## config.mk

```make
export PLATFORM = asap7
export DESIGN_NAME = scalar_wb_arbiter
export DESIGN_NICKNAME = d
export VERILOG_FILES = /design/src/rtl/scalar_wb_arbiter.sv
export SDC_FILE = /design/constraint.sdc
export NUM_CORES = 1
export LEC_CHECK = 0
export BUFFER_PORTS_ARGS = -buffer_cell BUFx2_ASAP7_75t_R
export CAP_MARGIN = 20
export CORE_MARGIN = 1
export CORE_UTILIZATION = 40
export CORNER = TC
export DETAILED_ROUTE_END_ITERATION = 8
export REMOVE_ABC_BUFFERS = 1
export SYNTH_ARGS = -nofsm -noshare
export SYNTH_HDL_FRONTEND = slang
export SYNTH_SLANG_ARGS = --single-unit
```

## constraint.sdc

```tcl
# times in ps, capacitances in fF
create_clock -name clk -period 220 [get_ports clk]
set_input_delay 33 -clock clk [delete_from_list [all_inputs] [get_ports clk]]
set_output_delay 33 -clock clk [all_outputs]
set_load 1 [all_outputs]
```

## src/rtl/scalar_wb_arbiter.sv

```systemverilog
// Scalar writeback arbiter: merges single-cycle ALU results and FIFO-buffered load returns
// into one register file write per cycle, tracks pending loads, bounds load starvation.
// Optional SCALAR_WB_FWD_EN adds a same-cycle write-to-read forwarding side channel.
module scalar_wb_arbiter #(
  parameter int unsigned DW         = 16,
  parameter int unsigned AW         = 3,
  parameter int unsigned DEPTH      = 4,
  parameter int unsigned STARVE_MAX = 8
) (
  input  logic              clk,
  input  logic              rst_n,
  input  logic              alu_valid,
  input  logic [AW-1:0]     alu_addr,
  input  logic [DW-1:0]     alu_data,
  output logic              alu_stall,
  input  logic              ld_valid,
  output logic              ld_ready,
  input  logic [AW-1:0]     ld_addr,
  input  logic [DW-1:0]     ld_data,
  output logic              Swren,
  output logic [AW-1:0]     Swraddr,
  output logic [DW-1:0]     Swrdata,
  output logic [2**AW-1:0]  pend
`ifdef SCALAR_WB_FWD_EN
  ,
  input  logic [AW-1:0]     rd_addr_a,
  input  logic [AW-1:0]     rd_addr_b,
  output logic              fwd_a,
  output logic              fwd_b,
  output logic [DW-1:0]     fwd_data
`endif
);

  localparam int unsigned PW = (DEPTH > 1) ? $clog2(DEPTH) : 1;
  localparam int unsigned CW = PW + 1;
  localparam int unsigned NR = 2**AW;
  localparam int unsigned SW = $clog2(STARVE_MAX + 1);

  logic [AW-1:0] fifo_addr_q [DEPTH];
  logic [DW-1:0] fifo_data_q [DEPTH];
  logic [PW-1:0] wr_ptr_q, wr_ptr_d;
  logic [PW-1:0] rd_ptr_q, rd_ptr_d;
  logic [CW-1:0] count_q, count_d;
  logic [NR-1:0] pend_q, pend_d;
  logic [SW-1:0] starve_q, starve_d;
  logic          stall_q, stall_d;
  logic          wren_q, wren_d;
  logic [AW-1:0] waddr_q, waddr_d;
  logic [DW-1:0] wdata_q, wdata_d;

  logic          empty, full, push, pop;
  logic          wr_sel;
  logic [AW-1:0] wr_addr;
  logic [DW-1:0] wr_data;

  assign empty    = (count_q == '0);
  assign full     = (count_q == CW'(DEPTH));
  assign ld_ready = !full;
  assign push     = ld_valid && !full;
  // ALU always has priority; the FIFO only drains in ALU-idle cycles.
  assign pop      = !alu_valid && !empty;

  assign wr_sel  = alu_valid || !empty;
  assign wr_addr = alu_valid ? alu_addr : fifo_addr_q[rd_ptr_q];
  assign wr_data = alu_valid ? alu_data : fifo_data_q[rd_ptr_q];

  always_comb begin
    wr_ptr_d = wr_ptr_q;
    rd_ptr_d = rd_ptr_q;
    count_d  = count_q;
    pend_d   = pend_q;
    starve_d = starve_q;
    wren_d   = wr_sel;
    waddr_d  = waddr_q;
    wdata_d  = wdata_q;

    if (push) wr_ptr_d = wr_ptr_q + PW'(1);
    if (pop)  rd_ptr_d = rd_ptr_q + PW'(1);

    if (push && !pop)      count_d = count_q + CW'(1);
    else if (pop && !push) count_d = count_q - CW'(1);

    // Clear before set so a same-address push during the pop keeps the bit high.
    if (pop)  pend_d[fifo_addr_q[rd_ptr_q]] = 1'b0;
    if (push) pend_d[ld_addr] = 1'b1;

    // Non-empty without a pop means the ALU took the port from a waiting load.
    if (pop || empty)                         starve_d = '0;
    else if (starve_q != SW'(STARVE_MAX))     starve_d = starve_q + SW'(1);

    if (wr_sel) begin
      waddr_d = wr_addr;
      wdata_d = wr_data;
    end
  end

  assign stall_d = (starve_d == SW'(STARVE_MAX));

  always_ff @(posedge clk or negedge rst_n) begin
    if (!rst_n) begin
      wr_ptr_q <= '0;
      rd_ptr_q <= '0;
      count_q  <= '0;
      pend_q   <= '0;
      starve_q <= '0;
      stall_q  <= 1'b0;
      wren_q   <= 1'b0;
      waddr_q  <= '0;
      wdata_q  <= '0;
    end else begin
      wr_ptr_q <= wr_ptr_d;
      rd_ptr_q <= rd_ptr_d;
      count_q  <= count_d;
      pend_q   <= pend_d;
      starve_q <= starve_d;
      stall_q  <= stall_d;
      wren_q   <= wren_d;
      waddr_q  <= waddr_d;
      wdata_q  <= wdata_d;
    end
  end

  // Payload storage needs no reset; validity is carried by the pointers and count.
  always_ff @(posedge clk) begin
    if (push) begin
      fifo_addr_q[wr_ptr_q] <= ld_addr;
      fifo_data_q[wr_ptr_q] <= ld_data;
    end
  end

  assign alu_stall = stall_q;
  assign Swren     = wren_q;
  assign Swraddr   = waddr_q;
  assign Swrdata   = wdata_q;
  assign pend      = pend_q;

`ifdef SCALAR_WB_FWD_EN
  logic          fwd_a_q, fwd_b_q;
  logic [DW-1:0] fwd_data_q;

  always_ff @(posedge clk or negedge rst_n) begin
    if (!rst_n) begin
      fwd_a_q    <= 1'b0;
      fwd_b_q    <= 1'b0;
      fwd_data_q <= '0;
    end else begin
      fwd_a_q    <= wr_sel && (wr_addr == rd_addr_a);
      fwd_b_q    <= wr_sel && (wr_addr == rd_addr_b);
      fwd_data_q <= wr_data;
    end
  end

  assign fwd_a    = fwd_a_q;
  assign fwd_b    = fwd_b_q;
  assign fwd_data = fwd_data_q;
`endif

endmodule

```

==> flow_summary.json, run 1 <==
{
  "post-place-ws_ps": -23.07,
  "relSlewSlack_pct": 62.58,
  "fin_ws_ps": -32.60,
  "grt_pass1_vias": 6664,
  "finalWirelength_mm": 2.222,
  "yosysWarnings": 1,
  "status": "complete, but fails checks",
  "cts-root-buf": "BUFx4",
  "first_pass_iters": 3,
  "period_share_pct": 114.8,
  "whs_ps": 3.063,
  "post-route-util_pct": 54.10,
  "htreeDepth": 4,
  "fin_crit_ps": 252.6,
  "worstSetupPathType": "reg -> reg",
  "dpl.hpwl_mm": 1.364,
  "placed_area_um2": 97.57,
  "design_area_um2": 116.3,
  "finalPower_mw": 4.170,
  "syn_to_final_growth_pct": 33.24,
  "crit_buf_inv": 2,
  "endpoint_kind": "flip-flop",
  "final-seq-area_um2": 37.32,
  "rsz0062_at_grt": "true",
  "initial_core_util_pct": 40.61,
  "synth.distinct_cells": 38,
  "arrival_ps": 322,
  "portBuffers": 71,
  "slew_violations": 0,
  "hold_path_class": "in -> reg",
  "ys.flop_type": "DFFHQNx1",
  "netlist_instances": 641,
  "critPathTopFamily": "compound AO/OA/AOI/OAI gates",
  "tritoncts": "done",
  "wire_per_inst_um": 2.191,
  "clock_path_buffers": 2,
  "worstPathRequired_ps": 289,
  "vias": 7041,
  "peakVddDrop_mv": 10.16,
  "synth.yosys.seq_area_share_pct": 42.77,
  "hold_depth": 4,
  "stdcell_count": 1014,
  "multi_input_area_um2": 41.95,
  "clkSinkCount": 116,
  "die_width_um": 16.77,
  "setup_viol": 110,
  "p_leak_nw": 99.70,
  "grt-ovfl-total": 0,
  "nFillCells": 1078,
  "wl_m2_um": 840,
  "via_per_inst": 6.944,
  "synth_area_um2": 87.28,
  "skew_ps": 5.652,
  "wl_m3_mm": 1.145,
  "syn_avg_cell_area_um2": 0.1362,
  "grtUsageTotal_pct": 9.607,
  "grt_pass1_wl_mm": 3.408,
  "dp_cells": 856,
  "drc": 0,
  "r2r_cells": 6,
  "async_flop_share_pct": 34.48,
  "violations": "setup timing",
  "cts.clk_slew.worst_paths_ps": 15,
  "antenna_left": 0,
  "grt_max_degree": 26,
  "die_y_um": 16.77,
  "cp.depth": 6,
  "coreArea_um2": 214.9,
  "cp_cell_sequence": "BUFx3 > NAND2x2 > OA211x2 > BUFx6f > AND3x1 > AO21x2",
  "finalWeightedCongestion": 0.5421,
  "diodes": 0,
  "nNetsFinal": 935,
  "slowest_stage": "DFFASRHQNx1",
  "ys_ff_latch": 116,
  "drive_above_1_share_pct": 45.92,
  "layout_commonest_cell": "BUFx2",
  "tightest_slew_ps": 119.7,
  "cts_buffers": 17,
  "cellPowerDensity_mw_per_mm2": 35860,
  "num_rows": 54,
  "hold_viol_final": 0,
  "clk_latency_ps": 84,
  "die-area_um2": 281.3,
  "max_freq_mhz": 3959,
  "first_iter_violations": 124,
  "top_level_ports": 72,
  "fin_setup_tns_ps": -2536,
  "m4_length_um": 198,
  "cp-start-kind": "flip-flop",
  "mostFrequentLayoutCells": "BUFx2, AO21x1, INVx1",
  "crit_path_max_incr_delay_ps": 61,
  "cp_max_fo": 8,
  "drv_cap": 0
}
-- worst register-to-register path, delay by kind of cell, from the launching register on --
family	cells	stage delay (ps)
AOI/OAI and AO/OA	2	74
buffers and inverters	2	61
DFF	1	61
and+or+nand+nor	2	43
-- flip-flops by register name (all words and copies together), names as in the netlist --
| name | count |
|---|---|
| pend | 8 |
| starve_q | 4 |
| count_q | 3 |
| wr_ptr_q | 2 |
| Swren | 1 |
| rd_ptr_q | 2 |
| alu_stall | 1 |
| fifo_data_q | 64 |
| Swrdata | 16 |
| fifo_addr_q | 12 |
| Swraddr | 3 |
-- area by class of cell --
cell class	instances	area share, %
well taps	108	2.708
repair buffers	238	18.99
tie cells	40	1.505
repair inverters	1	0.08776
multi-input cells	386	36.07
inverters	93	3.736
clock inverters	8	0.5893
clock buffers	24	4.213
flip-flops and latches	116	32.10
-- Yosys cell counts, types with 7 or more instances --
master       count  area, µm²
AO21x1          98      8.573
INVx1           91      3.980
DFFHQNx1        76      22.16
AND3x1          72      6.299
DFFASRHQNx1     40      15.16
BUFx2           28      2.041
AND2x2          25      2.187
AOI21x1         23      2.683
OA211x2         21      2.449
AO21x2          20      2.041
AOI211x1        20      3.499
OR2x2           17      1.487
OA21x2          15      1.531
AO211x2         14      3.266
AO32x1          10      1.166
BUFx3            8     0.6998
NAND2x1          7     0.6124
-- cell families (layout without fill, tap and decap cells) --
group,after synthesis,in the layout,share of synthesized area [%]
compound gates,229,231,30.07
simple gates,145,147,15.35
buf+inv,142,364,10.27
flops,116,116,42.77
xor+xnor,8,8,1.487
other cells,1,40,0.05012
-- path summary, 6_finish.rpt --
| check | from | end | slack, ps |
|---|---|---|---|
| worst max-delay path | count_q[0]$_DFFE_PN0P_ | fifo_data_q[0][13]$_DFFE_PP_ | -33 |
| worst min-delay path | alu_data[12] | Swrdata[12]$_DFFE_PN0P_ | 3 |
| worst max register to register | count_q[0]$_DFFE_PN0P_ | fifo_data_q[0][13]$_DFFE_PP_ | -33 |
| worst min register to register | fifo_addr_q[2][2]$_DFFE_PP_ | fifo_addr_q[2][2]$_DFFE_PP_ | 54 |
| max in group asynchronous | rst_n | Swrdata[4]$_DFFE_PN0P_ | 146 |
| min in group asynchronous | rst_n | pend[0]$_DFF_PN0_ | 10 |
-- layer usage --
layer  global-route usage, %  up-vias  share of wire, %
M1                         -     2660                 -
M6                         0        0                 0
M3                     20.41      373                52
M5                     1.844        0               1.7
M7                         0        -                 0
M2                     21.75     3959                38
M4                     2.531       49               8.9
-- power breakdown --
| part | internal, mW | leakage (nW) | switching [mW] |
|---|---|---|---|
| registers | 1.10 | 24.4 | 0.164 |
| logic | 1.15 | 67.1 | 0.994 |
| clock network | 0.479 | 8.14 | 0.282 |
-- repair_timing --
action	4_1_cts	5_1_grt
setup endpoints to repair	119	121
endpoints found under the hold margin	115	12
setup buffers	29	9
pin swaps	66	28
resized for setup	77	11
hold buffers	64	11
cloned	18	1
No activity file was read; power rests on OpenSTA's default activity.
==> run 2, diff against run 1 <==
- ABC_AREA: default -> 1
==> flow_summary.json, run 2 <==
{
  "grtUsageTotal_pct": 8.649,
  "drive_above_1_share_pct": 35.96,
  "nFillCells": 1134,
  "fin_ws_ps": -47.82,
  "coreArea_um2": 223.7,
  "cts_buffers": 17,
  "grt-ovfl-total": 0,
  "stdcell_count": 1089,
  "finalWirelength_mm": 2.075,
  "clk_latency_ps": 87,
  "fin_crit_ps": 267.8,
  "min_from": "alu_data[8]",
  "r2r_cells": 7,
  "violations": "setup timing",
  "status": "complete, but fails checks",
  "initial_core_util_pct": 40.83,
  "antenna_left": 0,
  "synth_top_cells_by_area": "DFFHQNx1, OAI21x1, DFFASRHQNx1",
  "worst-r2r-setup-slack_ps": -48,
  "finalWeightedCongestion": 0.5455,
  "crit_path_max_incr_delay_ps": 69,
  "hold_path_class": "in -> reg",
  "die-area_um2": 292.8,
  "setup_viol": 116,
  "netlist_instances": 700,
  "synth.distinct_cells": 28,
  "ys_ff_latch": 116,
  "slowest_stage": "DFFASRHQNx1",
  "period_share_pct": 121.7,
  "wl_m3_mm": 1.049,
  "syn_to_final_growth_pct": 35.61,
  "first_pass_iters": 4,
  "wire_per_inst_um": 1.905,
  "max_freq_mhz": 3734,
  "peakVddDrop_mv": 11.35,
  "die_y_um": 17.11,
  "synth_common_cells": "OAI21x1, INVx1, DFFHQNx1, NAND2x1, NOR2x1",
  "dpl.hpwl_mm": 1.399,
  "layout_commonest_cell": "OAI21x1",
  "syn_avg_cell_area_um2": 0.1305,
  "cp_cell_sequence": "NAND2x2 > BUFx3 > BUFx6f > BUFx6f > OA21x2 > XOR2x2 > XOR2x2",
  "yosysWarnings": 1,
  "vias": 6920,
  "crit_buf_inv": 3,
  "drv_cap": 0,
  "hold_path_end": "Swrdata[8]$_DFFE_PN0P_",
  "hold_depth": 5,
  "tightest_slew_ps": 122.8,
  "endpoint_kind": "flip-flop",
  "grt_pass1_vias": 6569,
  "worstSetupPathType": "reg -> reg",
  "top_level_ports": 72,
  "whs_ps": 2.390,
  "finalPower_mw": 4.328,
  "regToRegStartpoint": "count_q[1]$_DFFE_PN0P_",
  "portBuffers": 71,
  "skew_ps": 8.645,
  "num_rows": 55,
  "top_register": "fifo_data_q",
  "synth_most_common_cell": "OAI21x1",
  "multi_input_area_um2": 45.15,
  "async_flop_share_pct": 34.48,
  "cp-start-kind": "flip-flop",
  "synth_area_um2": 91.34,
  "m4_length_um": 157,
  "final-seq-area_um2": 37.32,
  "synth.yosys.seq_area_share_pct": 40.86,
  "die_width_um": 17.11,
  "hold_viol_final": 0,
  "arrival_ps": 332,
  "mostFrequentLayoutCells": "OAI21x1, BUFx2, INVx1",
  "largest_reg_flops": 64,
  "diodes": 0,
  "r2r-end": "count_q[0]$_DFFE_PN0P_",
  "dp_cells": 946,
  "first_iter_violations": 94,
  "grt_pass1_wl_mm": 3.249,
  "relSlewSlack_pct": 61.62,
  "cp_max_fo": 6,
  "rsz0062_at_grt": "true",
  "tritoncts": "done",
  "nNetsFinal": 1008,
  "cts-root-buf": "BUFx4",
  "clkSinkCount": 116,
  "synth_area_leader_cell": "DFFHQNx1",
  "wl_m2_um": 810,
  "cts.clk_slew.worst_paths_ps": 14,
  "worstPathRequired_ps": 284,
  "critPathTopFamily": "flip-flops",
  "p_leak_nw": 101.6,
  "slew_violations": 0,
  "via_per_inst": 6.354,
  "grt_max_degree": 30,
  "htreeDepth": 4,
  "cellPowerDensity_mw_per_mm2": 34940,
  "synth_top_area_share_pct": 24.26,
  "clock_path_buffers": 2,
  "ys.flop_type": "DFFHQNx1",
  "drc": 0
}
run 2: cell types whose count changed after synthesis, moves of 16 or more:
cell / change
OAI21x1: +185
AND3x1: -67
AND2x2: -20
NOR2x1: +37
OA211x2: -21
AO21x2: -20
AOI22x1: +16
AO21x1: -82
OR2x2: -17
NAND2x1: +39
INVx1: +46
AOI211x1: -19
run 2: cell families after synthesis:
| family | synth area share [%] |
|---|---|
| simple gates | 11.38 |
| other cells | 0.04789 |
| flops | 40.86 |
| buf+inv | 10.82 |
| compound gates | 35.66 |
| xor+xnor | 1.229 |
run 2: area by class of cell:
cell class	instances	share of cell area [%]
clock inverters	5	0.2943
flip-flops and latches	116	30.13
inverters	142	5.273
tie cells	40	1.412
clock buffers	27	4.249
multi-input cells	399	36.45
repair buffers	250	19.60
well taps	110	2.589
run 2: report_power, final:
part / total [mW] / internal, mW / switching (mW)
registers: 1.29 / 1.13 / 0.160
logic: 2.27 / 0.994 / 1.28
clock network: 0.759 / 0.498 / 0.261
total: 4.33 / 2.63 / 1.70
run 2: per-layer routing:
metal,global-route usage [%],part of all wire (%)
M3,17.64,51
M5,2.629,2.7
M6,0,0
M2,19.49,39
M7,0,0
M4,2.370,7.6
run 2: worst max path at each step:
stage                                        from                      endpoint  cells after the start
final                      count_q[1]$_DFFE_PN0P_        count_q[0]$_DFFE_PN0P_                      7
after global routing       count_q[0]$_DFFE_PN0P_                      ld_ready                      5
after CTS                  count_q[1]$_DFFE_PN0P_                      ld_ready                      5
after detailed placement   count_q[0]$_DFFE_PN0P_   fifo_data_q[2][2]$_DFFE_PP_                      7
after global placement     count_q[0]$_DFFE_PN0P_  fifo_data_q[2][15]$_DFFE_PP_                      7
after floorplan           rd_ptr_q[0]$_DFFE_PN0P_             pend[2]$_DFF_PN0_                      7
run 2: tightest hold or removal path: stages:
cell and delay (ps):
BUFx2 15, BUFx2 17, BUFx2 18, AOI21x1 11
AOI22x1 9
run 2: metrics by stage:
| step | setup TNS, ps | worst slack, ps | util, % | cell area, µm² |
|---|---|---|---|---|
| 5_1_grt | -4940 | -55.73 | 55.37 | 123.9 |
| 4_1_cts | -3575 | -47.10 | 53.27 | 119.2 |
| 6_report | -4129 | -47.82 | 55.37 | 123.9 |
| 3_5_place_dp | -1958 | -24.48 | 47.04 | 105.3 |
| 3_3_place_gp | -1645 | -19.85 | 47.04 | 105.3 |
| 2_1_floorplan | -23098 | -311.5 | - | 89.45 |
run 2: what timing repair did:
action,CTS,global route
resized for setup,51,49
setup buffers,4,22
gates cloned,9,2
pin swaps,7,36
hold endpoints to repair,110,24
endpoints found under the setup margin,116,140
hold buffers,64,10
==> run 3, diff against run 2 <==
- PLACE_DENSITY: default -> 0.67
==> flow_summary.json, run 3 (synthesized netlist as in run 2, its figures left out) <==
{
  "hold_viol_final": 0,
  "coreArea_um2": 223.7,
  "pwr-share-clk_pct": 19.5,
  "layout_commonest_cell": "OAI21x1",
  "crit_path_frequent_cell": "NAND2x2",
  "clkSinkCount": 116,
  "stdcell_count": 1082,
  "slew_violations": 0,
  "worstPathRequired_ps": 187,
  "rsz0062_at_grt": "true",
  "cp-start-kind": "flip-flop",
  "fin_crit_ps": 264.0,
  "syn_to_final_growth_pct": 35.34,
  "setup_viol": 112,
  "finalWeightedCongestion": 0.5406,
  "cp_cell_sequence": "NAND2x2 > INVx2 > NAND2x2 > BUFx3 > BUFx6f",
  "grtUsageTotal_pct": 8.384,
  "cts_buffers": 17,
  "diodes": 0,
  "nNetsFinal": 1001,
  "largest_reg_flops": 64,
  "skew_ps": 6.079,
  "post-route-util_pct": 55.26,
  "initial_core_util_pct": 40.83,
  "cts-root-buf": "BUFx4",
  "seqPwrFrac_pct": 29.5,
  "first_iter_violations": 99,
  "top_level_ports": 72,
  "cp_max_fo": 2,
  "peakVddDrop_mv": 9.881,
  "via_per_inst": 6.197,
  "finalWirelength_mm": 1.914,
  "violations": "setup timing",
  "crit_path_max_incr_delay_ps": 68,
  "grt-ovfl-total": 0,
  "max_freq_mhz": 3788,
  "crit_buf_inv": 3,
  "arrival_ps": 231,
  "dpl.hpwl_mm": 1.319,
  "die_width_um": 17.11,
  "die_y_um": 17.11,
  "status": "complete, but fails checks",
  "grt_pass1_wl_mm": 3.157,
  "grt_max_degree": 25,
  "tightest_slew_ps": 118.4,
  "fin_ws_ps": -44.03,
  "hold_path_class": "in -> reg",
  "num_rows": 55,
  "clock_path_buffers": 2,
  "portBuffers": 71,
  "mostFrequentLayoutCells": "OAI21x1, BUFx2, INVx1",
  "vias": 6705,
  "finalPower_mw": 4.371,
  "p_leak_nw": 102.4,
  "first_pass_iters": 4,
  "worstSetupPathType": "reg -> out",
  "top_register": "fifo_data_q",
  "grt_pass1_vias": 6432,
  "clk_latency_ps": 84,
  "relSlewSlack_pct": 63.01,
  "drive_above_1_share_pct": 35.29,
  "endpoint_kind": "output pin",
  "antenna_left": 0,
  "p_int_mw": 2.690,
  "wire_per_inst_um": 1.769,
  "tritoncts": "done",
  "drc": 0,
  "combPwrFrac_pct": 51.0,
  "cellPowerDensity_mw_per_mm2": 35360,
  "slowest_stage": "DFFASRHQNx1",
  "placed_area_um2": 105.9,
  "drv_cap": 0,
  "htreeDepth": 4,
  "power.net_switching_mw": 1.681,
  "power_switching_share_pct": 38.45,
  "die-area_um2": 292.8,
  "design_area_um2": 123.6,
  "cts.clk_slew.worst_paths_ps": 14,
  "dp_cells": 951,
  "critPathTopFamily": "flip-flops",
  "period_share_pct": 120.0
}
-- run 3: what timing repair did --
action,4_1_cts,5_1_grt
pin swaps,41,12
hold buffers,68,2
hold endpoints to repair,107,5
setup buffers,10,14
gates resized for setup,66,17
gates cloned,9,0
setup endpoints to repair,116,140
-- run 3: final cells by class --
type | count | area, µm²
clock inverter | 6 | 0.5103
tap | 110 | 3.208
clock buffer | 26 | 5.832
multi-input combinational | 399 | 45.11
tie | 40 | 1.750
timing repair buffer | 243 | 23.42
sequential | 116 | 37.32
inverter | 142 | 6.474
fill | 1166 | 100.1
-- run 3: stage by stage --
step / hold WS, ps / setup TNS (ps) / worst slack [ps]
floorplan: 11.84 / -23098 / -311.5
global placement: 51.01 / -2583 / -36.27
detailed placement: 52.58 / -2906 / -42.27
CTS: 0.3229 / -2881 / -51.10
global route: 0.3391 / -4338 / -54.11
finish: 2.989 / -3360 / -44.03
-- run 3: path summary, 6_finish.rpt --
| kind | start | endpoint | slack [ps] | cells after the start |
|---|---|---|---|---|
| min in group asynchronous | rst_n | pend[3]$_DFF_PN0_ | 16 | 5 |
| hold / removal | ld_data[0] | fifo_data_q[2][0]$_DFFE_PP_ | 3 | 4 |
| hold reg to reg | Swrdata[1]$_DFFE_PN0P_ | Swrdata[1]$_DFFE_PN0P_ | 58 | 1 |
| max in group asynchronous | rst_n | Swrdata[9]$_DFFE_PN0P_ | 158 | 5 |
| setup reg to reg | count_q[0]$_DFFE_PN0P_ | fifo_data_q[2][15]$_DFFE_PP_ | -41 | 8 |
| setup / recovery | count_q[0]$_DFFE_PN0P_ | ld_ready | -44 | 5 |
-- run 3: tightest hold or removal path, cell delays in order --
cell and delay (ps):
BUFx2 15, BUFx2 17, INVx1 21, OAI21x1 12
-- run 3: power by group through the flow --
stage                     sequential, mW  clock, mW  combinational (mW)
after floorplan                     1.37          0                1.43
after global placement              1.31          0                2.00
after detailed placement            1.31          0                2.02
after CTS                           1.29      0.857                2.17
after global routing                1.31      0.880                2.35
final                               1.29      0.851                2.23
-- run 3: routing by layer --
layer | up-vias | GRT usage [%] | wire length (µm)
M7 | - | 0 | 0
M6 | 0 | 0 | 0
M5 | 0 | 2.411 | 53
M4 | 61 | 2.344 | 144
M3 | 285 | 16.69 | 945
M2 | 3643 | 19.44 | 770
M1 | 2716 | - | -
